`config.mk`:
```
export PLATFORM = ihp-sg13g2
export DESIGN_NAME = pulse_stretch
export DESIGN_NICKNAME = d
export VERILOG_FILES = /design/src/rtl/pulse_stretch.sv
export SDC_FILE = /design/constraint.sdc
export NUM_CORES = 1
export LEC_CHECK = 0
export BUFFER_PORTS_ARGS = -buffer_cell sg13g2_buf_2
export CORE_ASPECT_RATIO = 0.8
export CORE_UTILIZATION = 30
export DETAILED_ROUTE_END_ITERATION = 10
export GPL_ROUTABILITY_DRIVEN = 0
export SYNTH_ARGS = -nofsm -noshare
export SYNTH_HDL_FRONTEND = slang
export SYNTH_SLANG_ARGS = --single-unit
```
`constraint.sdc`:
```
create_clock -name clock -period 1.87 [get_ports clock]
set_clock_uncertainty 0.05 [all_clocks]
set_input_delay 0.2805 -clock clock [delete_from_list [all_inputs] [get_ports clock]]
set_output_delay 0.2805 -clock clock [all_outputs]
set_load 0.02 [all_outputs]
```
`src/rtl/pulse_stretch.sv`:
```
// rtl/pulse_stretch.sv - stretches single-cycle events into fixed-length level pulses with a bounded queue
module pulse_stretch #(
  parameter int HIGH_CYCLES   = 10_000_000,
  parameter int GAP_CYCLES    = 5_000_000,
  parameter int PEND_MAX      = 3,
  parameter int PEND_W        = 2,
  parameter int CNT_W         = 24,
  parameter int IN_ACTIVE_LOW = 1
) (
  input  logic              clock,
  input  logic              rst_n,
  input  logic              pulse_in,
  input  logic              clr_overflow,
  output logic              level_out,
  output logic              busy,
  output logic [PEND_W-1:0] pending,
  output logic              overflow
);

  typedef enum logic [1:0] {IDLE, HIGH, GAP} state_t;

  localparam logic [CNT_W-1:0]  HIGH_LOAD = CNT_W'(HIGH_CYCLES - 1);
  localparam logic [CNT_W-1:0]  GAP_LOAD  = CNT_W'(GAP_CYCLES - 1);
  localparam logic [PEND_W-1:0] PEND_LIM  = PEND_W'(PEND_MAX);

  state_t            state, state_nx;
  logic [CNT_W-1:0]  cnt, cnt_nx;
  logic [PEND_W-1:0] pend_nx;
  logic              ovf_nx;
  logic              consume;
  logic              ev;

  // Every sampled asserted cycle counts as an event; there is no edge detection.
  assign ev = (IN_ACTIVE_LOW != 0) ? ~pulse_in : pulse_in;

  always_comb begin
    state_nx = state;
    cnt_nx   = cnt;
    pend_nx  = pending;
    ovf_nx   = overflow & ~clr_overflow;
    consume  = 1'b0;
    case (state)
      IDLE: begin
        if (ev) begin
          state_nx = HIGH;
          cnt_nx   = HIGH_LOAD;
        end
      end
      HIGH: begin
        if (cnt == '0) begin
          state_nx = GAP;
          cnt_nx   = GAP_LOAD;
        end else begin
          cnt_nx = cnt - CNT_W'(1);
        end
      end
      GAP: begin
        if (cnt == '0) begin
          if ((pending != '0) || ev) begin
            state_nx = HIGH;
            cnt_nx   = HIGH_LOAD;
            consume  = 1'b1;
          end else begin
            state_nx = IDLE;
          end
        end else begin
          cnt_nx = cnt - CNT_W'(1);
        end
      end
      default: begin
        state_nx = IDLE;
        cnt_nx   = '0;
      end
    endcase

    // An event coinciding with a consume takes the consumed slot, so pending holds.
    if (state != IDLE) begin
      if (ev && !consume) begin
        if (pending < PEND_LIM) pend_nx = pending + PEND_W'(1);
        else                    ovf_nx  = 1'b1;
      end else if (consume && !ev) begin
        pend_nx = pending - PEND_W'(1);
      end
    end
  end

  always_ff @(posedge clock or negedge rst_n) begin
    if (!rst_n) begin
      state     <= IDLE;
      cnt       <= '0;
      pending   <= '0;
      overflow  <= 1'b0;
      level_out <= 1'b0;
      busy      <= 1'b0;
    end else begin
      state     <= state_nx;
      cnt       <= cnt_nx;
      pending   <= pend_nx;
      overflow  <= ovf_nx;
      level_out <= (state_nx == HIGH);
      busy      <= (state_nx != IDLE);
    end
  end

endmodule

```
`ihp-sg13g2_excerpts/config.mk`:
```
# Excerpt of ihp-sg13g2/config.mk
# A value set with ?= is a default, which the design's own settings replace.
export DONT_USE_CELLS += \
sg13g2_lgcp_1 \
sg13g2_sighold \
sg13g2_slgcp_1 \
sg13g2_dfrbp_2
export CORE_MARGIN ?= 17.5
export PLACE_DENSITY ?= 0.65
export MIN_ROUTING_LAYER    ?= Metal2
export MAX_ROUTING_LAYER    ?= Metal5
```
`ihp-sg13g2_excerpts/tech.lef`:
```
# Excerpt of ihp-sg13g2/lef/sg13g2_tech.lef
LAYER Metal2
  TYPE ROUTING ;
  DIRECTION VERTICAL ;
  PITCH 0.48 ;
  WIDTH 0.20 ;
END Metal2
LAYER Metal3
  TYPE ROUTING ;
  DIRECTION HORIZONTAL ;
  PITCH 0.42 ;
  WIDTH 0.20 ;
END Metal3
LAYER Metal4
  TYPE ROUTING ;
  DIRECTION VERTICAL ;
  PITCH 0.48 ;
  WIDTH 0.20 ;
END Metal4
LAYER Metal5
  TYPE ROUTING ;
  DIRECTION HORIZONTAL ;
  PITCH 0.42 ;
  WIDTH 0.20 ;
END Metal5
# Excerpt of ihp-sg13g2/lef/sg13g2_stdcell.lef
SITE CoreSite
  CLASS CORE ;
  SIZE 0.48 BY 3.78 ;
END CoreSite
```
`ihp-sg13g2_excerpts/setRC.tcl`:
```
# Excerpt of ihp-sg13g2/setRC.tcl
# kohm/um and pF/um, for estimates until the routed wires are extracted.
set_layer_rc -layer Metal2 -resistance 2.53519E-03 -capacitance 1.69121E-04
set_layer_rc -layer Metal3 -resistance 1.54329E-03 -capacitance 1.82832E-04
set_layer_rc -layer Metal4 -resistance 6.31424E-04 -capacitance 1.66454E-04
set_layer_rc -layer Metal5 -resistance 6.84051E-04 -capacitance 8.57431E-05
set_wire_rc -signal -resistance 2.07259E-03 -capacitance 1.73072E-04
set_wire_rc -clock -resistance 2.48603E-03 -capacitance 1.44812E-04
```
`ihp-sg13g2_excerpts/cells.lib`:
```
/* Parts of the Liberty data used for synthesis and timing (excerpt, values as in the source). It
   holds, for a selection of cell families, the type with the most total area after synthesis of run
   1. Some cells of the worst setup path after layout of run 1 are included. Some of that path's
   arcs have their delay table, with only the index points near the path's slews and loads. Where
   several tables fit an arc's edges, the slowest sets its delay; tables that set no delay on this
   path are left out. Everything else is left out. */
/* ihp-sg13g2/lib/sg13g2_stdcell_typ_1p20V_25C.lib */
library (sg13g2_stdcell_typ_1p20V_25C) {
  delay_model : table_lookup;
  capacitive_load_unit (1,pf);
  leakage_power_unit : "1pW";
  time_unit : "1ns";
  voltage_unit : "1V";
  nom_temperature : 25;
  nom_voltage : 1.2;
  operating_conditions (sg13g2_stdcell_typ_1p20V_25C) {
    process : 1;
    temperature : 25;
    voltage : 1.2;
  }
  lu_table_template (TIMING_DELAY_7x7ds1) {
    variable_1 : input_net_transition;
    variable_2 : total_output_net_capacitance;
  }
  cell (sg13g2_a21oi_1) {
    area : 9.072;
    cell_leakage_power : 114.477;
    pin (Y) {
      direction : "output";
      function : "!((A1*A2)+B1)";
    }
    pin (A1) {
      direction : "input";
      capacitance : 0.00301392;
      rise_capacitance : 0.00298592;
      fall_capacitance : 0.00304192;
    }
    pin (A2) {
      direction : "input";
      capacitance : 0.00304949;
      rise_capacitance : 0.00309582;
      fall_capacitance : 0.00300316;
    }
    pin (B1) {
      direction : "input";
      capacitance : 0.00287829;
      rise_capacitance : 0.0029488;
      fall_capacitance : 0.00280779;
    }
  }
  cell (sg13g2_and4_1) {
    area : 14.5152;
    pin (X) {
      direction : "output";
      function : "(A*B*C*D)";
      timing () {
        related_pin : "C";
        timing_sense : positive_unate;
        timing_type : combinational;
        cell_rise (TIMING_DELAY_7x7ds1) {
          index_1 ("0.174, 0.3294");
          index_2 ("0.001, 0.0234, 0.039");
          values ( \
            "0.185561, 0.270213, 0.315775", \
            "0.219531, 0.307341, 0.353256" \
          );
        }
      }
    }
    pin (A) {
      direction : "input";
      capacitance : 0.00236977;
      rise_capacitance : 0.0023564;
      fall_capacitance : 0.00238314;
    }
    pin (B) {
      direction : "input";
      capacitance : 0.00249579;
      rise_capacitance : 0.00253026;
      fall_capacitance : 0.00246131;
    }
    pin (C) {
      direction : "input";
      capacitance : 0.00249119;
      rise_capacitance : 0.00253497;
      fall_capacitance : 0.00244741;
    }
    pin (D) {
      direction : "input";
      capacitance : 0.00249915;
      rise_capacitance : 0.00255237;
      fall_capacitance : 0.00244592;
    }
  }
  cell (sg13g2_buf_1) {
    area : 7.2576;
    pin (X) {
      direction : "output";
      function : "A";
      timing () {
        related_pin : "A";
        timing_sense : positive_unate;
        timing_type : combinational;
        cell_fall (TIMING_DELAY_7x7ds1) {
          index_1 ("0.0966, 0.174, 0.3294");
          index_2 ("0.039, 0.0648");
          values ( \
            "0.177085, 0.234525", \
            "0.198522, 0.256115", \
            "0.229552, 0.287209" \
          );
        }
      }
    }
    pin (A) {
      direction : "input";
      capacitance : 0.00226339;
      rise_capacitance : 0.00229273;
      fall_capacitance : 0.00223405;
    }
  }
  cell (sg13g2_dfrbpq_1) {
    area : 48.9888;
    cell_leakage_power : 510.516;
    pin (Q) {
      direction : "output";
      function : "IQ";
      timing () {
        related_pin : "CLK";
        timing_sense : non_unate;
        timing_type : rising_edge;
        cell_fall (TIMING_DELAY_7x7ds1) {
          index_1 ("0.0186, 0.0966");
          index_2 ("0.001, 0.0234");
          values ( \
            "0.154285, 0.209118", \
            "0.191894, 0.246853" \
          );
        }
      }
    }
    pin (CLK) {
      direction : "input";
      capacitance : 0.00276968;
      rise_capacitance : 0.00296935;
      fall_capacitance : 0.00253673;
    }
    pin (D) {
      direction : "input";
      capacitance : 0.00141962;
      rise_capacitance : 0.00140953;
      fall_capacitance : 0.00142972;
    }
    pin (RESET_B) {
      direction : "input";
      capacitance : 0.00508666;
      rise_capacitance : 0.00509659;
      fall_capacitance : 0.00507838;
    }
    ff (IQ,IQN) {
      clear : "RESET_B'";
      clocked_on : "CLK";
      next_state : "D";
    }
  }
  cell (sg13g2_nand2_1) {
    area : 7.2576;
    cell_leakage_power : 81.2456;
    pin (Y) {
      direction : "output";
      function : "!(A*B)";
    }
    pin (A) {
      direction : "input";
      capacitance : 0.00288593;
      rise_capacitance : 0.00292764;
      fall_capacitance : 0.00284422;
    }
    pin (B) {
      direction : "input";
      capacitance : 0.00297812;
      rise_capacitance : 0.00309603;
      fall_capacitance : 0.0028602;
    }
  }
  cell (sg13g2_nor3_1) {
    area : 9.072;
    cell_leakage_power : 95.0841;
    pin (Y) {
      direction : "output";
      function : "!(A+B+C)";
    }
    pin (A) {
      direction : "input";
      capacitance : 0.00301098;
      rise_capacitance : 0.00297013;
      fall_capacitance : 0.00305182;
    }
    pin (B) {
      direction : "input";
      capacitance : 0.00302226;
      rise_capacitance : 0.00301265;
      fall_capacitance : 0.00303188;
    }
    pin (C) {
      direction : "input";
      capacitance : 0.00289876;
      rise_capacitance : 0.00297618;
      fall_capacitance : 0.00282134;
    }
  }
  cell (sg13g2_o21ai_1) {
    area : 9.072;
    cell_leakage_power : 126.64;
    pin (Y) {
      direction : "output";
      function : "!((A1+A2)*B1)";
      timing () {
        related_pin : "B1";
        timing_sense : negative_unate;
        timing_type : combinational;
        when : "(!A1 * A2)";
        cell_rise (TIMING_DELAY_7x7ds1) {
          index_1 ("0.0186, 0.0966, 0.174, 0.3294");
          index_2 ("0.001, 0.0234");
          values ( \
            "0.0262113, 0.103863", \
            "0.049992, 0.147256", \
            "0.0625123, 0.18345", \
            "0.0802571, 0.241576" \
          );
        }
      }
    }
    pin (A1) {
      direction : "input";
      capacitance : 0.00337155;
      rise_capacitance : 0.00346418;
      fall_capacitance : 0.00327892;
    }
    pin (A2) {
      direction : "input";
      capacitance : 0.0033406;
      rise_capacitance : 0.00352754;
      fall_capacitance : 0.00315366;
    }
    pin (B1) {
      direction : "input";
      capacitance : 0.00320963;
      rise_capacitance : 0.00329962;
      fall_capacitance : 0.00311964;
    }
  }
}
```
Use of the excerpt's cells after synthesis of run 1:

Cells by type
* dfrbpq_1: number 30, area of all instances 1469.7 µm²
* o21ai_1: number 29, area of all instances 263.1 µm²
* nor3_1: number 21, area of all instances 190.5 µm²
* a21oi_1: number 15, area of all instances 136.1 µm²
* nand2_1: number 11, area of all instances 79.8 µm²
* buf_1: number 4, area of all instances 29.0 µm²
* and4_1: number 1, area of all instances 14.5 µm²
* types not in the excerpt (27): number 117, area of all instances 1270.0 µm²
* all cells: number 228, area of all instances 3452.8 µm²

Cell delays on the worst setup path of the routed design of run 1:

With extracted wires. A load is pins plus wire; the timer also models wire resistance, so a delay can differ from the table's value at that load.

* path type: register -> register
* clock arrival at the launching flip-flop: 0.2257 ns

Arcs
* dfrbpq_1: pins CLK->Q, edges rise->fall, wire delay to the input 0.0000 ns, slew at the input 0.0346 ns, output load 0.0205 pF, arc delay 0.2097 ns, output arrival 0.4354 ns
* nor4_2: pins B->Y, edges fall->rise, wire delay to the input 0.0001 ns, slew at the input 0.0706 ns, output load 0.0278 pF, arc delay 0.2840 ns, output arrival 0.7195 ns
* and4_1: pins C->X, edges rise->rise, wire delay to the input 0.0007 ns, slew at the input 0.2840 ns, output load 0.0085 pF, arc delay 0.2386 ns, output arrival 0.9588 ns
* nand3_1: pins C->Y, edges rise->fall, wire delay to the input 0.0001 ns, slew at the input 0.0617 ns, output load 0.0070 pF, arc delay 0.1086 ns, output arrival 1.0675 ns
* and2_1: pins B->X, edges fall->fall, wire delay to the input 0.0000 ns, slew at the input 0.0841 ns, output load 0.0293 pF, arc delay 0.1621 ns, output arrival 1.2297 ns
* buf_1: pins A->X, edges fall->fall, wire delay to the input 0.0001 ns, slew at the input 0.0972 ns, output load 0.0430 pF, arc delay 0.1854 ns, output arrival 1.4152 ns
* o21ai_1: pins B1->Y, edges fall->rise, wire delay to the input 0.0011 ns, slew at the input 0.1382 ns, output load 0.0043 pF, arc delay 0.0731 ns, output arrival 1.4894 ns
* a21o_1: pins A2->X, edges rise->rise, wire delay to the input 0.0000 ns, slew at the input 0.0865 ns, output load 0.0041 pF, arc delay 0.1234 ns, output arrival 1.6129 ns

* data arrival time: 1.6129 ns
* required time: 1.9308 ns
* slack: 0.3178 ns

==> summary.txt, run 1 <==
Die
  – Initial Util: 0.306
  – I/O pin count: 9
  – N_taps: 0
  – Die H: 131 um
  – Core ar.: 11300 um^2
  – Die Wd: 155 um
  – DIE AREA: 20300 um^2
  – Site row count: 25

Pwr
  – LEAKAGE: 489 nW
  – Max IR drop VDD: 3.59 mV
  – Power Total: 1.27 mW
  – PD cells: 346 nW/um^2

Drt
  – Metal2 wire length: 3170 um
  – Routed len/inst: 26.5 um
  – DRC Markers: 0
  – Metal4 Routed Length: 140 um
  – Initial DRC Count: 91
  – Drt pass-1 iters: 4
  – Top Layer Used: Metal5
  – Vias: 1725
  – Metal3 WL: 3400 um
  – Vias/cell: 6.79
  – Post-detailed-route count of antenna-violating nets: 0
  – Final WL: 6730 um

Synth
  – Synth Flop Type: dfrbpq_1
  – Largest family of logic cells by synthesized area: simple AND/OR/NAND/NOR gates
  – Post-Syn Instances: 228
  – Simple-Gate Fraction of Synth Area: 0.334
  – Avg Inst Size Synth: 15.1 um^2
  – Syn Std Cell Area: 3450 um^2
  – Xor and xnor fraction of the mapped netlist area: 0.0168
  – Synth Warn #: 1
  – Mux cell area share after synthesis: 0.0158
  – Post-synth cell types: 34
  – Seq/Total Area, Yosys: 0.426
  – Syn_nets: 232
  – FF+latch count, synth: 30
  – Compound-Gate Fraction of Synth Area: 0.154

STA
  – RSZ-0062 raised after global routing: no
  – Worst Max-Slew Pin Slew: 0.284 ns
  – Setup ws final: 0.318 ns
  – # setup viols final: 0
  – Max-fanout violation count: 0
  – Setup_tns: 0 ns
  – Fmax: 644 MHz
  – Max Slew Vio Count: 0
  – Final Hold Viols: 0
  – Worst hold margin: 0.186 ns
  – Final period util: 0.830
  – Slew headroom: 0.887
  – Post-layout min period: 1.55 ns

Finish
  – Nets@finish: 258
  – FILL cells: 745
  – Multi-input logic area: 1800 um^2
  – FF/Latch Area: 1470 um^2
  – Antenna cell count: 0
  – Area delta synth->final: 6.36%
  – Share of layout cells above drive strength 1: 0.126
  – Finished Core Util: 0.325

Clock network
  – Root buffer cell: buf_4
  – Hold-fix buffers, CTS: 0
  – Post-CTS Setup Bufs: 0
  – Clock sink count: 30
  – Clk slew on worst S/H paths: 0.03 ns
  – CTS tree: built
  – H-tree Lvls: 3
  – Longest Clk Path Bufs: 2
  – Number of buffers created by CTS: 9
  – CTS resizes: 0
  – Skew-Pair Late Insertion Delay: 0.23 ns

Global route
  – Initial antenna violation count: 0
  – Largest net degree at the start of global routing: 9
  – Grt ovf: 0
  – Total GRT Usage: 0.0478
  – First-pass GRT wire length: 10800 um
  – Vias in the first global route: 1778

Placed design
  – Port buffer count: 8
  – DP HPWL: 5130 um
  – Worst slack at placement: 0.296 ns

Hold path
  – Hold path depth: 3
  – HP Class: primary input to register

Setup path
  – Crit path max-delay family: simple AND/OR/NAND/NOR gates
  – Crit path cell chain: nor4_2, and4_1, nand3_1, and2_1, buf_1, o21ai_1, a21o_1
  – Worst Setup End Kind: register
  – Worst Path Arrival: 1.61 ns
  – Slowest cell delay on critical path: 0.28 ns
  – Worst r2r path cells: 7
  – Worst Path Buf+Inv: 1
  – WP data required: 1.93 ns
  – Slowest cell on crit path: nor4_2
  – Startpoint types: register
  – WP depth: 7
  – Critical Path Fanout Max: 8
  – CP Class: register to register

Run
  – Max-cap violation count: 0

Status
  – Status: complete, no violations
==> worst register-to-register path, delay by kind of cell (launching register included) <==
kind | cells | stage delay [ns]
AND/OR/NAND/NOR | 4 | 0.79
flip-flops | 1 | 0.21
AO/OA/AOI/OAI | 2 | 0.19
buffers and inverters | 1 | 0.19
==> synthesized netlist by cell type, types with 2 or more instances <==
library cell  instances  area (um^2)
inv_1                10         54.4
buf_8                 2         47.2
and3_1                5         63.5
a221oi_1              4         58.1
and2_1                3         27.2
a21oi_1              15          136
nand2b_1              6         54.4
dfrbpq_1             30         1470
a21o_1                5         63.5
nand2_2               2         21.8
nand3_1               8         72.6
nor3_1               21          191
buf_2                 3         27.2
or2_1                 3         27.2
nor4_2                6          131
nor4_1                2         21.8
nor2b_1               9         81.6
buf_1                 4         29.0
mux2_1                3         54.4
nor3_2                3         49.0
nand4_1               4         43.5
xnor2_1               3         43.5
nand2_1              11         79.8
buf_4                 2         29.0
or4_1                 3         43.5
nor2_1               25          181
o21ai_1              29          263
==> stage by stage <==
step                cells  area [um^2]
floorplan             228         3450
global placement      243         3530
detailed placement    243         3530
CTS                   254         3670
global route          254         3670
finish                254         3670
==> routing by layer <==
metal	vias up	GRT usage
Metal5	-	0
Metal3	34	0.0880
Metal2	797	0.104
Metal4	2	0
Metal1	892	-
==> flip-flops by register name, indices dropped and copies added (netlist names) <==
name / flops
level_out: 1
cnt: 24
busy: 1
state: 1
pending: 2
overflow: 1
==> kinds of logic after synthesis <==
logic type	Yosys count
XOR/XNOR	4
AO/OA/AOI/OAI	54
buffers and inverters	21
flip-flops	30
AND/OR/NAND/NOR	116
multiplexers	3
==> cell usage in the layout (no fill, tap or decap), drive strengths merged, types with 4 or more instances in the layout <==
cell / count
buf: 35
dfrbpq: 30
o21ai: 29
nor2: 26
nor3: 24
a21oi: 15
nand2: 13
inv: 12
nor2b: 9
nand3: 8
nor4: 8
nand2b: 6
and3: 5
a21o: 5
a221oi: 4
nand4: 4
or2: 4
==> final timing paths <==
path,startpoint,endpoint,slack [ns]
setup / recovery,cnt[18],cnt[21],0.32
hold / removal,clr_overflow,overflow,0.19
setup reg to reg,cnt[18],cnt[21],0.32
hold reg to reg,cnt[14],cnt[14],0.26
max in group asynchronous,rst_n,pending[1],1.22
min in group asynchronous,rst_n,cnt[9],0.20
==> where the power goes <==
part           internal, mW  switching [mW]
logic                0.0244          0.0295
registers             0.858          0.0202
clock network         0.179           0.159
total                  1.06           0.209
==> final cells by class <==
type	instances	share of cell area
Multi-Input combinational cell	177	0.489
Sequential cell	30	0.400
Timing Repair Buffer	26	0.0573
Clock buffer	9	0.0356
Inverter	10	0.0148
Clock inverter	2	0.00296
(Power assumes the default switching activity.)
==> run 2, diff against run 1 <==
- clock period: 1.87 -> 1.3 ns (I/O delays scaled with it)
==> run 2 against run 1 <==
Compared with the run above:
- the run now ends with negative setup slack unresolved
- critical path depth unchanged
- final cell count increased by 28%
- sequential share of layout area decreased by 6.7 points
- non-clock buffer count increased by 65
- power increased by 49%
- critical path type unchanged
- critical endpoint is now level_out
- largest cell class unchanged
==> summary.txt, run 2 (synthesized netlist as in run 1, its figures left out) <==
Finish
  – Nets@finish: 323 (+25%)
  – Largest reg by FF count: cnt
  – Largest register FFs: 24 (unchanged)
  – Most common cell after layout, fill and taps aside: buf_1
  – Post-Layout Inst Area: 4430 um^2 (+21%)
  – Most frequent cells in the layout: 67 x buf_1, 29 x o21ai_1, 26 x dfrbpq_1
  – Antenna cell count: 0 (unchanged)
  – Area delta synth->final: 28.4%
  – Regs by FF count: cnt: 24 flops, pending: 2 flops
  – FILL cells: 747 (+0.27%)
  – Share of layout cells above drive strength 1: 0.235 (+0.109)

Clock network
  – Skew-Pair Late Insertion Delay: 0.23 ns (about the same)
  – Hold-fix buffers, CTS: 0 (unchanged)
  – Longest Clk Path Bufs: 2 (unchanged)
  – CTS tree: built
  – Clk slew on worst S/H paths: 0.04 ns (about the same)
  – Number of buffers created by CTS: 9 (unchanged)
  – Clock sink count: 30 (unchanged)
  – Root buffer cell: buf_4
  – H-tree Lvls: 3 (unchanged)

STA
  – Max Slew Vio Count: 0 (unchanged)
  – Final period util: 1.07 (+0.245)
  – Setup ws final: -0.0971 ns (-0.415 ns)
  – Worst Max-Slew Pin Slew: 0.242 ns (-0.0416 ns)
  – Setup_tns: -1.29 ns (-1.29 ns)
  – Max-fanout violation count: 0 (unchanged)
  – Post-layout min period: 1.40 ns (-0.155 ns)
  – RSZ-0062 raised after global routing: yes
  – # setup viols final: 24 (+24)
  – Slew headroom: 0.903 (+0.0166)
  – Fmax: 716 MHz (+11%)
  – Final Hold Viols: 0 (unchanged)

Global route
  – Grt ovf: 0 (unchanged)
  – Initial antenna violation count: 0 (unchanged)
  – Largest net degree at the start of global routing: 9 (unchanged)
  – Total GRT Usage: 0.0499 (+0.00210)
  – First-pass GRT wire length: 11500 um (+6.1%)
  – Vias in the first global route: 1982 (+11%)

Drt
  – Initial DRC Count: 101 (+11%)
  – Final WL: 7470 um (+11%)
  – Drt pass-1 iters: 4 (unchanged)
  – DRC Markers: 0 (unchanged)
  – Routed len/inst: 23.1 um (-13%)
  – Post-detailed-route count of antenna-violating nets: 0 (unchanged)
  – Vias/cell: 6.13 (-9.7%)
  – Vias: 1987 (+15%)

Pwr
  – Switching Fraction: 0.164 (-0.000754)
  – Internal Pwr Total: 1.58 mW (+49%)
  – Logic pwr share: 0.056 (+0.014)
  – Max IR drop VDD: 5.25 mV (+46%)
  – LEAKAGE: 445 nW (-9.1%)
  – Clock power share: 0.282 (+0.016)
  – Sw power: 0.309 mW (+48%)
  – Flop pwr share: 0.662 (-0.029)
  – PD cells: 426 nW/um^2 (+23%)

Die
  – Initial Util: 0.306 (unchanged)
  – DIE AREA: 20300 um^2 (unchanged)
  – Die Wd: 155 um (unchanged)
  – Die H: 131 um (unchanged)
  – I/O pin count: 9 (unchanged)
  – Core ar.: 11300 um^2 (unchanged)
  – N_taps: 0 (unchanged)
  – Site row count: 25 (unchanged)

Setup path
  – CP Class: register to register
  – Startpoint types: register
  – Worst r2r path cells: 7 (unchanged)
  – Worst Path Arrival: 1.42 ns (-0.19 ns)
  – Worst Setup End Kind: register
  – Critical Path Fanout Max: 5 (-3)
  – WP data required: 1.33 ns (-0.60 ns)

Status
  – Status: finished, violations left
  – Violated checks: negative setup slack

Placed design
  – Port buffer count: 8 (unchanged)
  – DP HPWL: 5420 um (+5.7%)
  – Cell Area, Placed: 3930 um^2 (+11%)

Hold path
  – Hold path depth: 3 (unchanged)
  – HP Class: primary input to register

Run
  – Max-cap violation count: 0 (unchanged)
run 2: worst paths after layout:
check / start / endpoint / slack [ns]
min in group asynchronous: rst_n / cnt[14] / 0.17
max in group asynchronous: rst_n / cnt[0] / 0.77
hold / removal: clr_overflow / overflow / 0.11
hold reg to reg: cnt[7] / cnt[7] / 0.26
setup reg to reg: cnt[19] / level_out / -0.1
setup / recovery: cnt[19] / level_out / -0.1
run 2: routing by layer:
metal   vias up  GRT usage  share of wire  wire length [um]
Metal1     1022          -              -                 -
Metal2      896      0.114           0.49              3650
Metal3       69     0.0880           0.46              3410
Metal4        0          0          0.054               407
Metal5        -          0              0                 0
run 2: what timing repair did:
item	4_1_cts	5_1_grt
gates cloned	0	0
setup buffers	4	12
gates resized for setup	2	35
setup endpoints to repair	13	29
pin swaps	9	27
run 2: worst max-delay path: stages, from the launching register on:
cell and delay, ns:
dfrbpq_2 0.19, nor4_2 0.24, nand2_1 0.14, nor3_2 0.23, buf_2 0.16, buf_2 0.09
nor2b_2 0.04, a221oi_1 0.10
run 2: final cells by class:
class	instances	area, um^2	area share
Clock buffer	14	167	0.0377
Clock inverter	2	10.9	0.00246
Inverter	10	54.4	0.0123
Multi-Input combinational cell	177	1910	0.430
Sequential cell	30	1480	0.333
Timing Repair Buffer	91	818	0.185
run 2: power by group through the flow:
stage | logic, mW | clock network, mW | registers, mW
3_5_place_dp | 0.105 | 0 | 1.26
4_1_cts | 0.105 | 0.552 | 1.25
3_3_place_gp | 0.103 | 0 | 1.26
2_1_floorplan | 0.0395 | 0 | 1.28
6_report | 0.107 | 0.532 | 1.25
5_1_grt | 0.122 | 0.592 | 1.25
run 2: metrics by stage:
stage               utilization  cells  hold WS, ns  setup WS (ns)  power [mW]
floorplan                     -    228        0.229       -0.00383        1.32
global placement          0.348    293        0.251        -0.0154        1.37
detailed placement        0.348    293        0.253        -0.0242        1.37
CTS                       0.368    313       0.0859       -0.00407        1.91
global route              0.392    324       0.0796         -0.169        1.97
finish                    0.392    324        0.106        -0.0971        1.89
==> run 3, diff against run 2 <==
- clock period: 1.3 -> 1.2 ns (I/O delays scaled with it)
==> run 3 against run 2 <==
Compared with the run above:
- the flow still finishes with violations (negative setup slack)
- core utilization up 0.59 points
- non-clock buffer count up 14
- wire length grew 1.2%
- final area rose by 1.5%
- clock-buffer cell count decreased by 2
- critical path depth stayed put
- via count down 1.3%
- register-to-register slack lost 0.06 ns
- final cell count increased by 3.7%
- global-route usage rose by 0.42 points
- die area unchanged
- sequential share of layout area fell by 0.54 points
==> summary.txt, run 3 (synthesized netlist as in run 1, its figures left out) <==
Status
  – Status: finished, violations left
  – Violated checks: negative setup slack

Die
  – Die Wd: 155 um (unchanged)
  – I/O pin count: 9 (unchanged)
  – Core ar.: 11300 um^2 (unchanged)
  – Site row count: 25 (unchanged)
  – Die H: 131 um (unchanged)
  – N_taps: 0 (unchanged)
  – Initial Util: 0.306 (unchanged)
  – DIE AREA: 20300 um^2 (unchanged)

Global route
  – Total GRT Usage: 0.0541 (+0.00420)
  – Vias in the first global route: 2071 (+4.5%)
  – Initial antenna violation count: 0 (unchanged)
  – Grt ovf: 0 (unchanged)
  – First-pass GRT wire length: 12400 um (+7.7%)
  – Largest net degree at the start of global routing: 9 (unchanged)

STA
  – Worst hold margin: 0.0857 ns (-0.0203 ns)
  – Final Hold Viols: 0 (unchanged)
  – Post-layout min period: 1.35 ns (-0.0437 ns)
  – # setup viols final: 29 (+21%)
  – Worst Max-Slew Pin Slew: 0.233 ns (-0.00885 ns)
  – Final period util: 1.13 (+0.0531)
  – Slew headroom: 0.907 (+0.00353)
  – Fmax: 739 MHz (+3.2%)
  – Max-fanout violation count: 0 (unchanged)
  – Max Slew Vio Count: 0 (unchanged)
  – RSZ-0062 raised after global routing: yes
  – Setup ws final: -0.153 ns (-0.0563 ns)

Finish
  – Most common cell after layout, fill and taps aside: buf_1
  – Largest register FFs: 24 (unchanged)
  – Multi-input logic area: 1910 um^2 (unchanged)
  – Antenna cell count: 0 (unchanged)
  – FF/Latch Area: 1480 um^2 (-0.12%)
  – FILL cells: 742 (-0.67%)
  – Nets@finish: 337 (+4.3%)
  – Regs by FF count: cnt: 24 flops, pending: 2 flops
  – Share of layout cells above drive strength 1: 0.217 (-0.0173)
  – Area delta synth->final: 30.3%
  – Finished Core Util: 0.398 (+0.00594)
  – Most frequent cells in the layout: 82 x buf_1, 29 x o21ai_1, 27 x dfrbpq_1
  – Non-Filler Instances: 336 (+3.7%)
  – Largest reg by FF count: cnt

Clock network
  – Clock sink count: 30 (unchanged)
  – Longest Clk Path Bufs: 2 (unchanged)
  – Clk slew on worst S/H paths: 0.04 ns (about the same)
  – H-tree Lvls: 3 (unchanged)
  – Hold-fix buffers, CTS: 0 (unchanged)
  – Number of buffers created by CTS: 9 (unchanged)
  – Skew-Pair Late Insertion Delay: 0.23 ns (about the same)
  – CTS tree: built
  – Root buffer cell: buf_4

Drt
  – Post-detailed-route count of antenna-violating nets: 0 (unchanged)
  – Vias: 1961 (-1.3%)
  – Routed len/inst: 22.5 um (-2.4%)
  – Vias/cell: 5.84 (-4.8%)
  – Drt pass-1 iters: 5 (+1)
  – Initial DRC Count: 110 (+8.9%)
  – Final WL: 7560 um (+1.2%)
  – DRC Markers: 0 (unchanged)

Setup path
  – R2R Path Start: cnt[18]
  – Critical Path Fanout Max: 5 (unchanged)
  – CP Class: register to register
  – Worst Path Arrival: 1.41 ns (about the same)
  – Startpoint types: register
  – Worst setup startpoint: cnt[18]
  – WP data required: 1.26 ns (-0.07 ns)
  – Worst Setup End Kind: register

Pwr
  – LEAKAGE: 442 nW (-0.52%)
  – PD cells: 452 nW/um^2 (+6.0%)
  – Power Total: 2.03 mW (+7.6%)
  – Max IR drop VDD: 5.49 mV (+4.6%)

Run
  – Max-cap violation count: 0 (unchanged)

Hold path
  – Hold path start: clr_overflow
  – HP Class: primary input to register

Placed design
  – Port buffer count: 8 (unchanged)
  – DP HPWL: 5650 um (+4.2%)
  – DP Cell Count: 309 (+5.5%)
run 3: changes by cell type in the layout (fill, tap and decap cells not counted), moves of 2 or more:
cell,change
buf_1,+15
a21oi_1,-4
a21oi_2,+4
buf_2,-3
buf_8,+2
nand2b_1,+2
nand2b_2,-2
run 3: layout make-up:
class,count,area share
inverters,10,0.0121
repair buffers,105,0.200
clock buffers,12,0.0339
flip-flops and latches,30,0.328
multi-input cells,177,0.423
clock inverters,2,0.00242
run 3: final timing paths:
check	to	slack (ns)	cells after the start
worst max-delay path	pending[0]	-0.15	7
worst min register to register	cnt[14]	0.28	1
worst min-delay path	overflow	0.09	3
max in group asynchronous	busy	0.64	2
worst max register to register	pending[0]	-0.15	7
min in group asynchronous	cnt[11]	0.16	1
run 3: worst max-delay path, stage by stage, from the launching register on:
cell and delay [ns]:
dfrbpq_2 0.19, nor4_2 0.22, nand2_1 0.18, nor3_2 0.21, buf_2 0.16, and3_1 0.14
o21ai_1 0.06, nand3_1 0.04
run 3: power by group:
part	internal, mW	switching [mW]
Combinational	0.0519	0.0715
Clock	0.306	0.248
Sequential	1.34	0.0168
Total	1.70	0.336
run 3: routing by layer:
metal,wire length (um),GRT usage
Metal5,24,0
Metal4,281,0.000223
Metal3,3570,0.0955
Metal2,3690,0.123
run 3: repair_timing:
item / in CTS / in global routing
setup buffers: 11 / 4
gates resized for setup: 21 / 4
pin swaps: 27 / 15
endpoints found under the setup margin: 30 / 30
run 3: stage by stage:
stage / TNS, ns / cell area [um^2] / setup slack [ns]
CTS: -3.08 / 4480 / -0.145
finish: -3.45 / 4500 / -0.153
global route: -6.69 / 4500 / -0.260
floorplan: -0.655 / 3490 / -0.104
global placement: -3.32 / 4120 / -0.155
detailed placement: -4.02 / 4120 / -0.204
